[src/rtl/prio_table_ctrl.sv]
// rtl/prio_table_ctrl.sv - buffered weight-table update controller for a priority arbiter
module prio_table_ctrl #(
    parameter int NUM_REQ    = 32,
    parameter int PRIO_W     = 4,
    parameter int FIFO_DEPTH = 4,
    parameter int DEFER      = 0,
    parameter int RESET_PRIO = 1,
    localparam int ID_W      = $clog2(NUM_REQ),
    localparam int CNT_W     = $clog2(FIFO_DEPTH + 1)
) (
    input  logic                      clk,
    input  logic                      rst,
    input  logic [PRIO_W-1:0]         prio,
    input  logic [ID_W-1:0]           prio_id,
    input  logic                      prio_upt,
    output logic                      prio_rdy,
    input  logic                      epoch,
    input  logic                      err_clr,
    output logic [NUM_REQ*PRIO_W-1:0] prio_vec,
    output logic                      upt_done,
    output logic                      upt_err,
    output logic [CNT_W-1:0]          pend_cnt
);

    localparam int PTR_W = $clog2(FIFO_DEPTH);
    localparam int ENT_W = ID_W + PRIO_W;

    typedef enum logic {
        IDLE  = 1'b0,
        DRAIN = 1'b1
    } state_t;

    state_t            state;
    logic [ENT_W-1:0]  mem [FIFO_DEPTH];
    logic [PTR_W-1:0]  wr_ptr;
    logic [PTR_W-1:0]  rd_ptr;
    logic [CNT_W-1:0]  count;
    logic [CNT_W-1:0]  drain_cnt;
    logic              accept;
    logic              id_ok;
    logic              push;
    logic              pop;
    logic [ENT_W-1:0]  head;
    logic [ID_W-1:0]   head_id;
    logic [PRIO_W-1:0] head_prio;

    // Ready comes from the registered count only, so a same-cycle pop never frees a full slot.
    assign prio_rdy  = rst && (count < CNT_W'(FIFO_DEPTH));
    assign id_ok     = ({1'b0, prio_id} < (ID_W + 1)'(NUM_REQ));
    assign accept    = prio_upt && prio_rdy;
    assign push      = accept && id_ok;
    assign pop       = (DEFER == 0) ? (count != '0) : (state == DRAIN);
    assign head      = mem[rd_ptr];
    assign head_id   = head[ENT_W-1:PRIO_W];
    assign head_prio = head[PRIO_W-1:0];
    assign pend_cnt  = count;

    always_ff @(posedge clk) begin
        if (push) begin
            mem[wr_ptr] <= {prio_id, prio};
        end
    end

    always_ff @(posedge clk) begin
        if (!rst) begin
            wr_ptr <= '0;
            rd_ptr <= '0;
            count  <= '0;
        end else begin
            if (push) begin
                wr_ptr <= wr_ptr + PTR_W'(1);
            end
            if (pop) begin
                rd_ptr <= rd_ptr + PTR_W'(1);
            end
            case ({push, pop})
                2'b10:   count <= count + CNT_W'(1);
                2'b01:   count <= count - CNT_W'(1);
                default: count <= count;
            endcase
        end
    end

    always_ff @(posedge clk) begin
        if (!rst) begin
            for (int i = 0; i < NUM_REQ; i++) begin
                prio_vec[i*PRIO_W +: PRIO_W] <= PRIO_W'(RESET_PRIO);
            end
            upt_done <= 1'b0;
        end else begin
            for (int i = 0; i < NUM_REQ; i++) begin
                if (pop && head_id == ID_W'(i)) begin
                    prio_vec[i*PRIO_W +: PRIO_W] <= head_prio;
                end
            end
            upt_done <= pop;
        end
    end

    // A new bad id in the same cycle as err_clr keeps the flag set.
    always_ff @(posedge clk) begin
        if (!rst) begin
            upt_err <= 1'b0;
        end else if (accept && !id_ok) begin
            upt_err <= 1'b1;
        end else if (err_clr) begin
            upt_err <= 1'b0;
        end
    end

    // Deferred mode drains only the entries that were queued when the epoch arrived.
    always_ff @(posedge clk) begin
        if (!rst) begin
            state     <= IDLE;
            drain_cnt <= '0;
        end else if (DEFER != 0) begin
            case (state)
                IDLE: begin
                    if (epoch && count != '0) begin
                        state     <= DRAIN;
                        drain_cnt <= count;
                    end
                end
                DRAIN: begin
                    drain_cnt <= drain_cnt - CNT_W'(1);
                    if (drain_cnt == CNT_W'(1)) begin
                        state <= IDLE;
                    end
                end
                default: state <= IDLE;
            endcase
        end
    end

endmodule

[config.mk]
export PLATFORM = ihp-sg13g2
export DESIGN_NAME = prio_table_ctrl
export DESIGN_NICKNAME = d
export VERILOG_FILES = /design/src/rtl/prio_table_ctrl.sv
export SDC_FILE = /design/constraint.sdc
export NUM_CORES = 1
export LEC_CHECK = 0
export CAP_MARGIN = 20
export CORE_MARGIN = 22
export CORE_UTILIZATION = 65
export CTS_CLUSTER_SIZE = 5
export DETAILED_ROUTE_END_ITERATION = 7
export DONT_BUFFER_PORTS = 1
export HOLD_SLACK_MARGIN = 0.15
export PLACE_DENSITY_LB_ADDON = 0.1
export SLEW_MARGIN = 20
export SYNTH_ARGS = -nofsm -noshare
export SYNTH_HDL_FRONTEND = slang
export SYNTH_SLANG_ARGS = --single-unit
[constraint.sdc]
create_clock -name clk -period 2.7 [get_ports clk]
set_input_delay 0.27 -clock clk [delete_from_list [all_inputs] [get_ports clk]]
set_output_delay 0.27 -clock clk [all_outputs]
set_load 0.005 [all_outputs]
* Word level (Yosys, flattened, before mapping)
Memory sizes are Yosys's and may differ from the RTL's. A register that Yosys moved wholly into a read port is not among the register bits.
Index checks and enable logic that the tools add are counted.
** Operators by class
- Add/subtract/negate cells :: 4
- Order comparisons :: 1
- Equal/unequal tests :: 33
- Mux-type cells :: 5
- Reductions and logical operators :: 37
** Operators with widths (number)
- 5-bit == test (second input constant) :: 16
- 5-bit by 4-bit == test with 1-bit output (second input constant) :: 8
- 1-bit logical AND :: 34
- 5-bit by 3-bit == test with 1-bit output (second input constant) :: 4
- 5-bit by 2-bit == test with 1-bit output (second input constant) :: 2
- 3-bit case mux with 2 select lines :: 1
- 5-bit by 1-bit == test with 1-bit output (second input constant) :: 1
- 5-bit zero test :: 1
- 2-bit by 1-bit adder with 2-bit output (second input constant) :: 2
- 2-bit two-way mux :: 2
- 3-bit by 1-bit adder with 3-bit output (second input constant) :: 1
- 3-bit less-than comparator (second input constant) :: 1
- 3-bit nonzero test :: 1
- 3-bit by 1-bit subtractor with 3-bit output (second input constant) :: 1
- 2-bit by 1-bit == test with 1-bit output (second input constant) :: 1
- 2-bit == test (second input constant) :: 1
- 1-bit two-way mux :: 2
- 2-bit nonzero test :: 1
** Storage, ports and cells
- Bits in registers :: 136
- Memory bits (writable) :: 36
- Input bits :: 14
- Output and inout bits :: 134
- Word-level logic and storage cells :: 117
- Memories kept :: 1
** Memories
- mem :: depth 4, bits a word 9, read ports 1, clocked after Yosys merged registers in 1, wr ports 1, line 34 : logic [ENT_W-1:0] mem [FIFO_DEPTH];

* Depth between registers and ports, before layout
Gate-level depths: netlist (run 1).
- Word-level depth :: 5
- Gate-level depth with buffers :: 8
- Mapped depth without buffers :: 4

* Worst setup path after synthesis (run 1)
No wires, ideal clock.
- Path type :: reg2reg
- From :: register with a tool-made name
- To :: register prio_vec[40]
- Setup time :: 0.122 ns
- Arrival :: 1.166 ns
- Data required time :: 2.578 ns
- Setup slack :: 1.412 ns
- Stages on the path, launching flop included :: 8
- Path buffers :: 3
- Clock period less this slack :: 1.288 ns
- Cells stage by stage :: dfrbpq_1 -> buf_16 -> mux4_1 -> buf_4 -> or2_1 -> buf_1 -> nor3_2 -> mux2_1
** RTL lines
- end signal: indexed assignment :: line 87 : prio_vec[i*PRIO_W +: PRIO_W] <= PRIO_W'(RESET_PRIO);
- end signal: indexed assignment :: line 93 : prio_vec[i*PRIO_W +: PRIO_W] <= head_prio;
- end: declaration :: line 19 : output logic [NUM_REQ*PRIO_W-1:0] prio_vec,

==> reports/metrics.csv, run 1 <==
metric,value,unit
die_h,193,um
ys_warn_count,1,
fin_worst_skew,0.0117,ns
vias,4934,
rsz0062_at_grt,no,
critPathSlowestCell,dfrbpq_1,
ys_seq_elements,174,
io-pin-count,148,
path_cells,"buf_1, mux4_1, nand2b_1, buf_1, buf_1, mux2_1",
grt_max_degree,113,
synth_seq_area_share,58.7,%
route.detailed.drc,0,
antenna_found_initial,0,
reg2regPathDepth,6,
synth.most_common_cell,dfrbpq_1,
route.antenna.remaining_nets,0,
crit_fanout,8,
metal3_length,12.7,mm
slew_headroom,84.9,%
violations,fanout limit,
r2r-end,prio_vec[76],
peakVddDrop,0.00880,V
root_buffer,buf_8,
metal4_length,453,um
nFillCells,770,
synthTopCellsByArea,"dfrbpq_1 (59%), mux2_1 (20%), and2_1 (6.6%), nand2b_1 (2.4%), mux4_1 (2.4%)",
drive_gt1_share,8.48,%
power_density,395,nW/um2
outcome,finished with violations,
clockBufferDepth,3,
nets,851,
grt_usage,10.4,%
routedWlPerCell,33.7,um
cts_setup_buffers,0,
grt-ovfl-total,0,
die_w,193,um
crit_type,reg2reg,
clock_latency,0.37,ns
slowest_delay,0.39,ns
routed_wl,28.7,mm
wl_metal2,15.5,mm
synth.largest_area_cell,dfrbpq_1,
synth_common_cells,"dfrbpq_1 (174), mux2_1 (164), and2_1 (106), nand2b_1 (38), buf_1 (37)",
post-route-period-util,68.8,%
yosysUniqueCellTypes,31,
synth_cells,630,
placed_cell_area,15400,um2
cts_resized,0,
path_clk_slew,0.03,ns
setup_violations,0,
syn_area,14500,um2
period_needed,1.86,ns
cts.sinks,174,
vias_per_cell,5.81,
critical-path-top-cell-by-count,buf_1,
seqCellArea,8520,um2
p_leak,434,nW
crit_arrival,2.10,ns
drt_first_pass_iters,6,
grt_pass1_vias,5363,
max-cap-violations,0,
place.gp.congestion,0.517,
start_util,66.0,%
cts_tree,built,
htreeDepth,5,
grt_pass1_wl,42.4,mm
fin_area,17300,um2
fmaxAchievable,0.539,GHz
synth-main-ff-cell,dfrbpq_1,
io_buffer_count,0,
hp-class,in2reg,
avgSynthCellArea,23.0,um2
cts-buffers-inserted,49,
drt_iter0_markers,256,
antenna_cells,0,
core,22000,um2
hpwlAfterDp,19.7,mm
synth_top_area_share,58.7,%
total_power,6.84,mW
multiInputGateArea,5390,um2
critPathCaptureType,flip-flop,
startpoint_type,flip-flop,
drv_fanout,1,
finalHoldViolCount,0,
area_delta_synth_final,19.2,%
regToRegSetupSlack,0.84,ns
worstMarginPinSlew,0.380,ns
finalSetupTns,0,ns
fin_util,78.6,%
setup.worst_path.end,prio_vec[76],
n_tap_cell,0,
die_area,37400,um2
slew_viol_final,0,
row_count,39,
crit_required,2.94,ns
==> sequential cells by signal, indices dropped and copies added (netlist names), named ones only <==
register  flops
mem          36
pend_cnt      3
prio_vec    128
rd_ptr        2
upt_done      1
wr_ptr        2
==> cell usage in the layout, fill, tap and decap left out, types with 9 or more instances in the layout <==
cell type / n
and2_1: 106
nand2b_1: 38
mux4_1: 9
dlygate4sd3_1: 20
nor3_2: 11
dfrbpq_1: 174
buf_1: 27
inv_1: 17
buf_8: 33
tiehi: 174
mux2_1: 164
nand3_1: 12
buf_16: 16
==> how the worst min path moves through the flow <==
stage	cells after the start	end	slack, ns	start
global placement	1	mem[1][6]	0.31	mem[1][6]
CTS	2	prio_vec[43]	0.15	rst
floorplan	1	mem[1][0]	0.30	mem[1][0]
detailed placement	1	mem[2][6]	0.31	mem[2][6]
finish	2	prio_vec[47]	0.13	rst
global route	2	prio_vec[42]	0.15	rst
==> layout make-up <==
class | count | area share [%]
Tie cell | 175 | 7.34
Clock inverter | 14 | 0.440
Inverter | 3 | 0.0943
Clock buffer | 49 | 8.69
Multi-Input combinational cell | 387 | 31.2
Sequential cell | 174 | 49.3
Timing Repair Buffer | 47 | 3.02
==> stage by stage <==
step / setup slack, ns / hold WS (ns) / cells
after floorplan: 1.41 / 0.299 / 803
after global placement: 0.915 / 0.308 / 764
after detailed placement: 0.840 / 0.311 / 764
after CTS: 0.827 / 0.153 / 845
after global routing: 0.725 / 0.154 / 849
final: 0.844 / 0.133 / 849
==> routing by layer <==
layer	global-route usage, %	vias up	share of wire, %
Metal1	-	2525	-
Metal2	27.0	2335	54
Metal3	16.0	69	44
Metal4	0.0730	5	1.6
Metal5	0	-	0.11
==> report_power, final <==
part	internal (mW)	switching (mW)
logic	0.209	0.277
clock network	1.77	0.828
registers	3.67	0.0805
==> worst max-delay path, delay by kind of cell (launching register included) <==
family,cells,cell delay (ns)
buffers and inverters,3,0.63
muxes,2,0.45
DFF,1,0.39
and+or+nand+nor,1,0.26
==> timing repair <==
action / CTS / global route
endpoints found under the hold margin: 52 / 3
setup endpoints to repair: 0 / 0
hold buffers: 18 / 2
==> cell families after synthesis <==
logic type | synth area share (%)
simple gates | 13.7
flops | 58.7
mux | 22.9
buf+inv | 4.05
compound gates | 0.262
xor+xnor | 0.300
other cells | 0.100
No activity file was read; power rests on OpenSTA's default activity.
==> run 2: changes to the inputs <==
Settings changed: CORE_UTILIZATION 65 to 62.
Clock period 2.7 ns to 1.8 ns, I/O delays scaled along.
==> run 2 against run 1 <==
Against the previous run:
- the flow still finishes with violations (fanout limit)
- sequential power grew 50%
- clock skew is 0.0066 ns lower
- core utilization decreased by 0.89 points
- count of clock-buffer cells in the layout stayed put
- sequential cell count unchanged
- cell area up 3.7%
- final cell count up 5.7%
- non-clock buffer count increased by 48
- register-to-register slack got worse by 0.75 ns
- first-iteration DRC count down 18%
- total power grew 51%
- routed wire length down 0.87%
- highest routed layer is now Metal4
- largest power group unchanged
==> reports/metrics.csv, run 2 (synthesis gave the netlist of run 1 again) <==
metric,value,unit,change
metal3_length,12.7,mm,about the same
slew_headroom,87.3,%,+2.4 points
grt_pass1_vias,5530,,+3.1%
start_util,62.9,%,-3.1 points
finalHoldViolCount,0,,unchanged
crit_arrival,1.96,ns,-0.14 ns
vias_per_cell,5.47,,-5.9%
cts_resized,0,,unchanged
hpwlAfterDp,19.3,mm,-2.0%
htreeDepth,5,,unchanged
crit_required,2.05,ns,-0.89 ns
path_cells,"mux4_1, nor2_2, buf_1, nand3_1, mux2_1",,
startpoint_type,flip-flop,,
rsz0062_at_grt,no,,
io_buffer_count,0,,unchanged
crit_buf_inv,1,,-2
worstMarginPinSlew,0.319,ns,-0.0613 ns
antenna_cells,0,,unchanged
grt_max_degree,77,,-32%
critPathSlowestCell,mux4_1,,
cts-buffers-inserted,49,,unchanged
crit_fanout,8,,unchanged
hp-start,prio_upt,,
routed_wl,28.4,mm,-0.87%
final_cell_mix,"dfrbpq_1 (174), tiehi (174), mux2_1 (164)",,
holdWs,0.210,ns,+0.0774 ns
drt_iter0_markers,211,,-18%
drive_gt1_share,9.14,%,+0.66 points
metal4_length,207,um,-54%
crit_type,reg2reg,,
max-cap-violations,0,,unchanged
total_power,10.3,mW,+51%
fmaxAchievable,0.586,GHz,+8.7%
wl_metal2,15.5,mm,+0.14%
cts_setup_buffers,0,,unchanged
finalSetupTns,0,ns,unchanged
die_h,197,um,+1.8%
n_tap_cell,0,,unchanged
setup_violations,0,,unchanged
clockBufferDepth,3,,unchanged
placed_cell_area,15500,um2,+0.64%
vias,4906,,-0.57%
period_needed,1.71,ns,-0.149 ns
drv_fanout,1,,unchanged
place.gp.congestion,0.568,,+10%
nFillCells,838,,+8.8%
grt-ovfl-total,0,,unchanged
routedWlPerCell,31.7,um,-6.2%
grt_pass1_wl,42.3,mm,-0.29%
critPathTopFamily,multiplexers,,
largest_reg_flops,128,,unchanged
slew_viol_final,0,,unchanged
clock_latency,0.37,ns,about the same
path_clk_slew,0.03,ns,about the same
post-route-period-util,94.8,%,+26 points
drt_first_pass_iters,4,,-2
antenna_found_initial,0,,unchanged
cts.sinks,174,,unchanged
root_buffer,buf_8,,
fin_worst_skew,0.00518,ns,-0.00656 ns
regMostFlops,prio_vec,,
p_leak,471,nW,+8.5%
io-pin-count,148,,unchanged
peakVddDrop,0.00486,V,-45%
fin_area,17900,um2,+3.7%
slowest_delay,0.39,ns,about the same
hp-class,in2reg,,
grt_usage,9.73,%,-0.70 points
power_density,575,nW/um2,+45%
row_count,40,,+2.6%
area_delta_synth_final,23.6,%,
critPathCaptureType,flip-flop,,
route.antenna.remaining_nets,0,,unchanged
route.detailed.drc,0,,unchanged
core,23100,um2,+4.9%
die_w,197,um,+1.8%
violations,fanout limit,,
outcome,finished with violations,,
die_area,38800,um2,+3.7%
hold_buffers,46,,+28
cts_tree,built,,
fin_util,77.8,%,-0.89 points
nets,899,,+5.6%
[run 2: metrics by stage]
step | std cells | setup slack (ns)
after floorplan | 803 | 0.512
after global placement | 770 | 0.142
after detailed placement | 770 | 0.106
after CTS | 879 | 0.0286
after global routing | 897 | 0.0105
final | 897 | 0.0928
[run 2: where the power goes]
group	internal, mW	switching [mW]
Sequential	5.51	0.114
Clock	2.66	1.27
Combinational	0.346	0.421
Total	8.52	1.80
[run 2: worst register-to-register path: cells and delay by family, from the launching register on]
family,cells,stage delay (ns)
flip-flops,1,0.38
AND/OR/NAND/NOR,2,0.44
multiplexers,2,0.60
buffers and inverters,1,0.18
[run 2: path summary, 6_finish.rpt]
path,cells past startpoint,slack [ns],endpoint
max,5,0.09,prio_vec[38]
min,4,0.21,mem[0][5]
max reg2reg,5,0.09,prio_vec[38]
min reg2reg,1,0.32,mem[2][2]
[run 2: layout make-up]
| cell class | instances | area (um2) | area share, % |
|---|---|---|---|
| Multi-Input combinational cell | 387 | 5390 | 30.1 |
| Timing Repair Buffer | 95 | 1160 | 6.47 |
| Clock inverter | 14 | 76.2 | 0.425 |
| Sequential cell | 174 | 8520 | 47.5 |
| Tie cell | 175 | 1270 | 7.08 |
| Inverter | 3 | 16.3 | 0.0910 |
| Clock buffer | 49 | 1500 | 8.38 |
[run 2: metal layers]
metal	part of all wire (%)	GRT usage, %
Metal2	55	24.7
Metal3	45	15.3
Metal4	0.73	0
Metal5	0	0
==> run 3: changes to the inputs <==
Settings changed: CELL_PAD_IN_SITES_DETAIL_PLACEMENT set to 0, CELL_PAD_IN_SITES_GLOBAL_PLACEMENT set to 1, CORE_UTILIZATION 62 to 52, GPL_TIMING_DRIVEN set to 0.
==> run 3 against run 2 <==
Against the previous run:
- the run still ends with fanout limit unresolved
- cell area fell by 0.19%
- sequential cell count did not move
- sequential share of layout area rose by 0.091 points
- total power rose by 0.46%
- via count rose by 2.0%
- final cell count rose by 2.5%
- critical path type unchanged
- core utilization fell by 13 points
- die area rose by 15%
- clock skew rose by 0.017 ns
- clock power barely moved
- non-clock buffer count rose by 22
==> reports/metrics.csv, run 3 (synthesis gave the netlist of run 1 again) <==
metric,value,unit,change
die_h,211,um,+7.1%
cts-buffers-inserted,49,,unchanged
vias_per_cell,5.45,,-0.42%
metal3_length,13.1,mm,+3.2%
fin_worst_skew,0.0227,ns,+0.0175 ns
grt_pass1_wl,44.1,mm,+4.3%
internal-power,8.55,mW,+0.40%
io_buffer_count,0,,unchanged
startpoint_type,flip-flop,,
nFillCells,1304,,+56%
slew_headroom,87.6,%,+0.28 points
peakVddDrop,0.00613,V,+26%
wl_metal2,16.0,mm,+3.1%
route.antenna.remaining_nets,0,,unchanged
drt_first_pass_iters,4,,unchanged
rsz0062_at_grt,no,,
drt_iter0_markers,195,,-7.6%
route.detailed.drc,0,,unchanged
power_frac_seq,54.2,%,-0.3 points
setup_violations,0,,unchanged
area_delta_synth_final,23.4,%,
fin_util,64.7,%,-13 points
outcome,finished with violations,,
fmaxAchievable,0.586,GHz,+0.10%
clock_latency,0.38,ns,about the same
io-pin-count,148,,unchanged
core,27700,um2,+20%
finalSetupTns,0,ns,unchanged
max-cap-violations,0,,unchanged
htreeDepth,5,,unchanged
final_cell_mix,"dfrbpq_1 (174), tiehi (174), mux2_1 (164)",,
largest_reg_flops,128,,unchanged
p_leak,736,nW,+56%
clockBufferDepth,3,,unchanged
die_w,211,um,+7.1%
cts.sinks,174,,unchanged
row_count,44,,+10%
n_tap_cell,0,,unchanged
preCtsSetupSlack,-0.264,ns,-0.370 ns
grt_usage,9.04,%,-0.69 points
crit_required,2.06,ns,about the same
slew_viol_final,0,,unchanged
antenna_found_initial,0,,unchanged
metal4_usage,0.0999,%,+0.10 points
antenna_cells,0,,unchanged
swShare,17.5,%,+0.042 points
gr-usage-metal3,14.1,%,-1.2 points
metal4_length,482,um,+130%
grt_max_degree,17,,-78%
routedWlPerCell,32.2,um,+1.6%
hp-class,in2reg,,
final_cells,919,,+2.5%
regMostFlops,prio_vec,,
finalHoldViolCount,0,,unchanged
dp_cells,839,,+9.0%
grt-ovfl-total,0,,unchanged
top_usage_layer,Metal2,,
path_clk_slew,0.03,ns,about the same
metal2_usage,22.9,%,-1.7 points
violations,fanout limit,,
place.gp.congestion,0.566,,-0.44%
cts_tree,built,,
total_power,10.4,mW,+0.46%
post-route-period-util,94.7,%,-0.099 points
drv_fanout,1,,unchanged
crit_fanout,8,,unchanged
crit_arrival,1.96,ns,about the same
p_clk_share,37.7,%,-0.4 points
crit_type,reg2reg,,
critPathCaptureType,flip-flop,,
nets,921,,+2.4%
drive_gt1_share,11.4,%,+2.3 points
power_density,579,nW/um2,+0.65%
worstMarginPinSlew,0.311,ns,-0.00704 ns
root_buffer,buf_8,,
hpwlAfterDp,23.1,mm,+20%
die_area,44600,um2,+15%
routed_wl,29.6,mm,+4.1%
vias,5005,,+2.0%
grt_pass1_vias,5464,,-1.2%
power_switching,1.81,mW,+0.70%
period_needed,1.71,ns,-0.00178 ns
comb_power_share,8.1,%,+0.7 points
start_util,52.4,%,-10 points
layout_setup_ws,0.0946,ns,+0.00178 ns
-- run 3: repair_timing --
action / 4_1_cts / 5_1_grt
hold buffers: 10 / 0
cloned: 0 / 0
endpoints found under the setup margin: 118 / 41
setup buffers: 4 / 3
hold endpoints to repair: 38 / 0
pin swaps: 2 / 2
resized for setup: 1 / 1
-- run 3: final cells by class --
cell class                 instances  area, um2  share of cell area (%)
inverter                           3       16.3                  0.0912
buffer                            64        572                    3.19
multi-input combinational        387       5390                    30.1
tie                              175       1270                    7.09
clock buffer                      49       1500                    8.40
clock inverter                    14       76.2                   0.425
sequential                       174       8520                    47.6
timing repair buffer              53        555                    3.10
-- run 3: per-layer routing --
layer   up-vias  share of wire [%]
Metal1     2658                  -
Metal2     2283                 54
Metal3       64                 44
Metal4        0                1.6
Metal5        -                  0
-- run 3: worst max-delay path, cell delays in order, from the launching register on --
cell and delay (ns):
dfrbpq_1 0.21, buf_16 0.09, buf_4 0.16, mux4_1 0.31
buf_4 0.11, nor2_2 0.07, buf_2 0.10, buf_1 0.15
nand3_1 0.13, buf_2 0.14, mux2_1 0.15
-- run 3: power groups by stage --
stage                     Clock [mW]  Combinational (mW)  Sequential (mW)
after global placement             0               0.742             5.65
after CTS                       3.96               0.838             5.62
after detailed placement           0               0.803             5.67
after floorplan                    0               0.589             5.61
after global routing            4.16               0.929             5.63
final                           3.91               0.840             5.62
-- run 3: worst paths after layout --
path	cells past startpoint	slack, ns	endpoint	start
max	10	0.09	prio_vec[22]	flip-flop
min	4	0.25	prio_vec[79]	rst
max reg2reg	10	0.09	prio_vec[22]	flip-flop
min reg2reg	1	0.32	mem[2][7]	mem[2][7]
-- run 3: through the flow --
| stage | hold WS [ns] | cell area (um2) |
|---|---|---|
| 2_1_floorplan | 0.299 | 15800 |
| 3_3_place_gp | 0.308 | 15800 |
| 3_5_place_dp | 0.310 | 16000 |
| 4_1_cts | 0.247 | 17900 |
| 5_1_grt | 0.264 | 17900 |
| 6_report | 0.245 | 17900 |
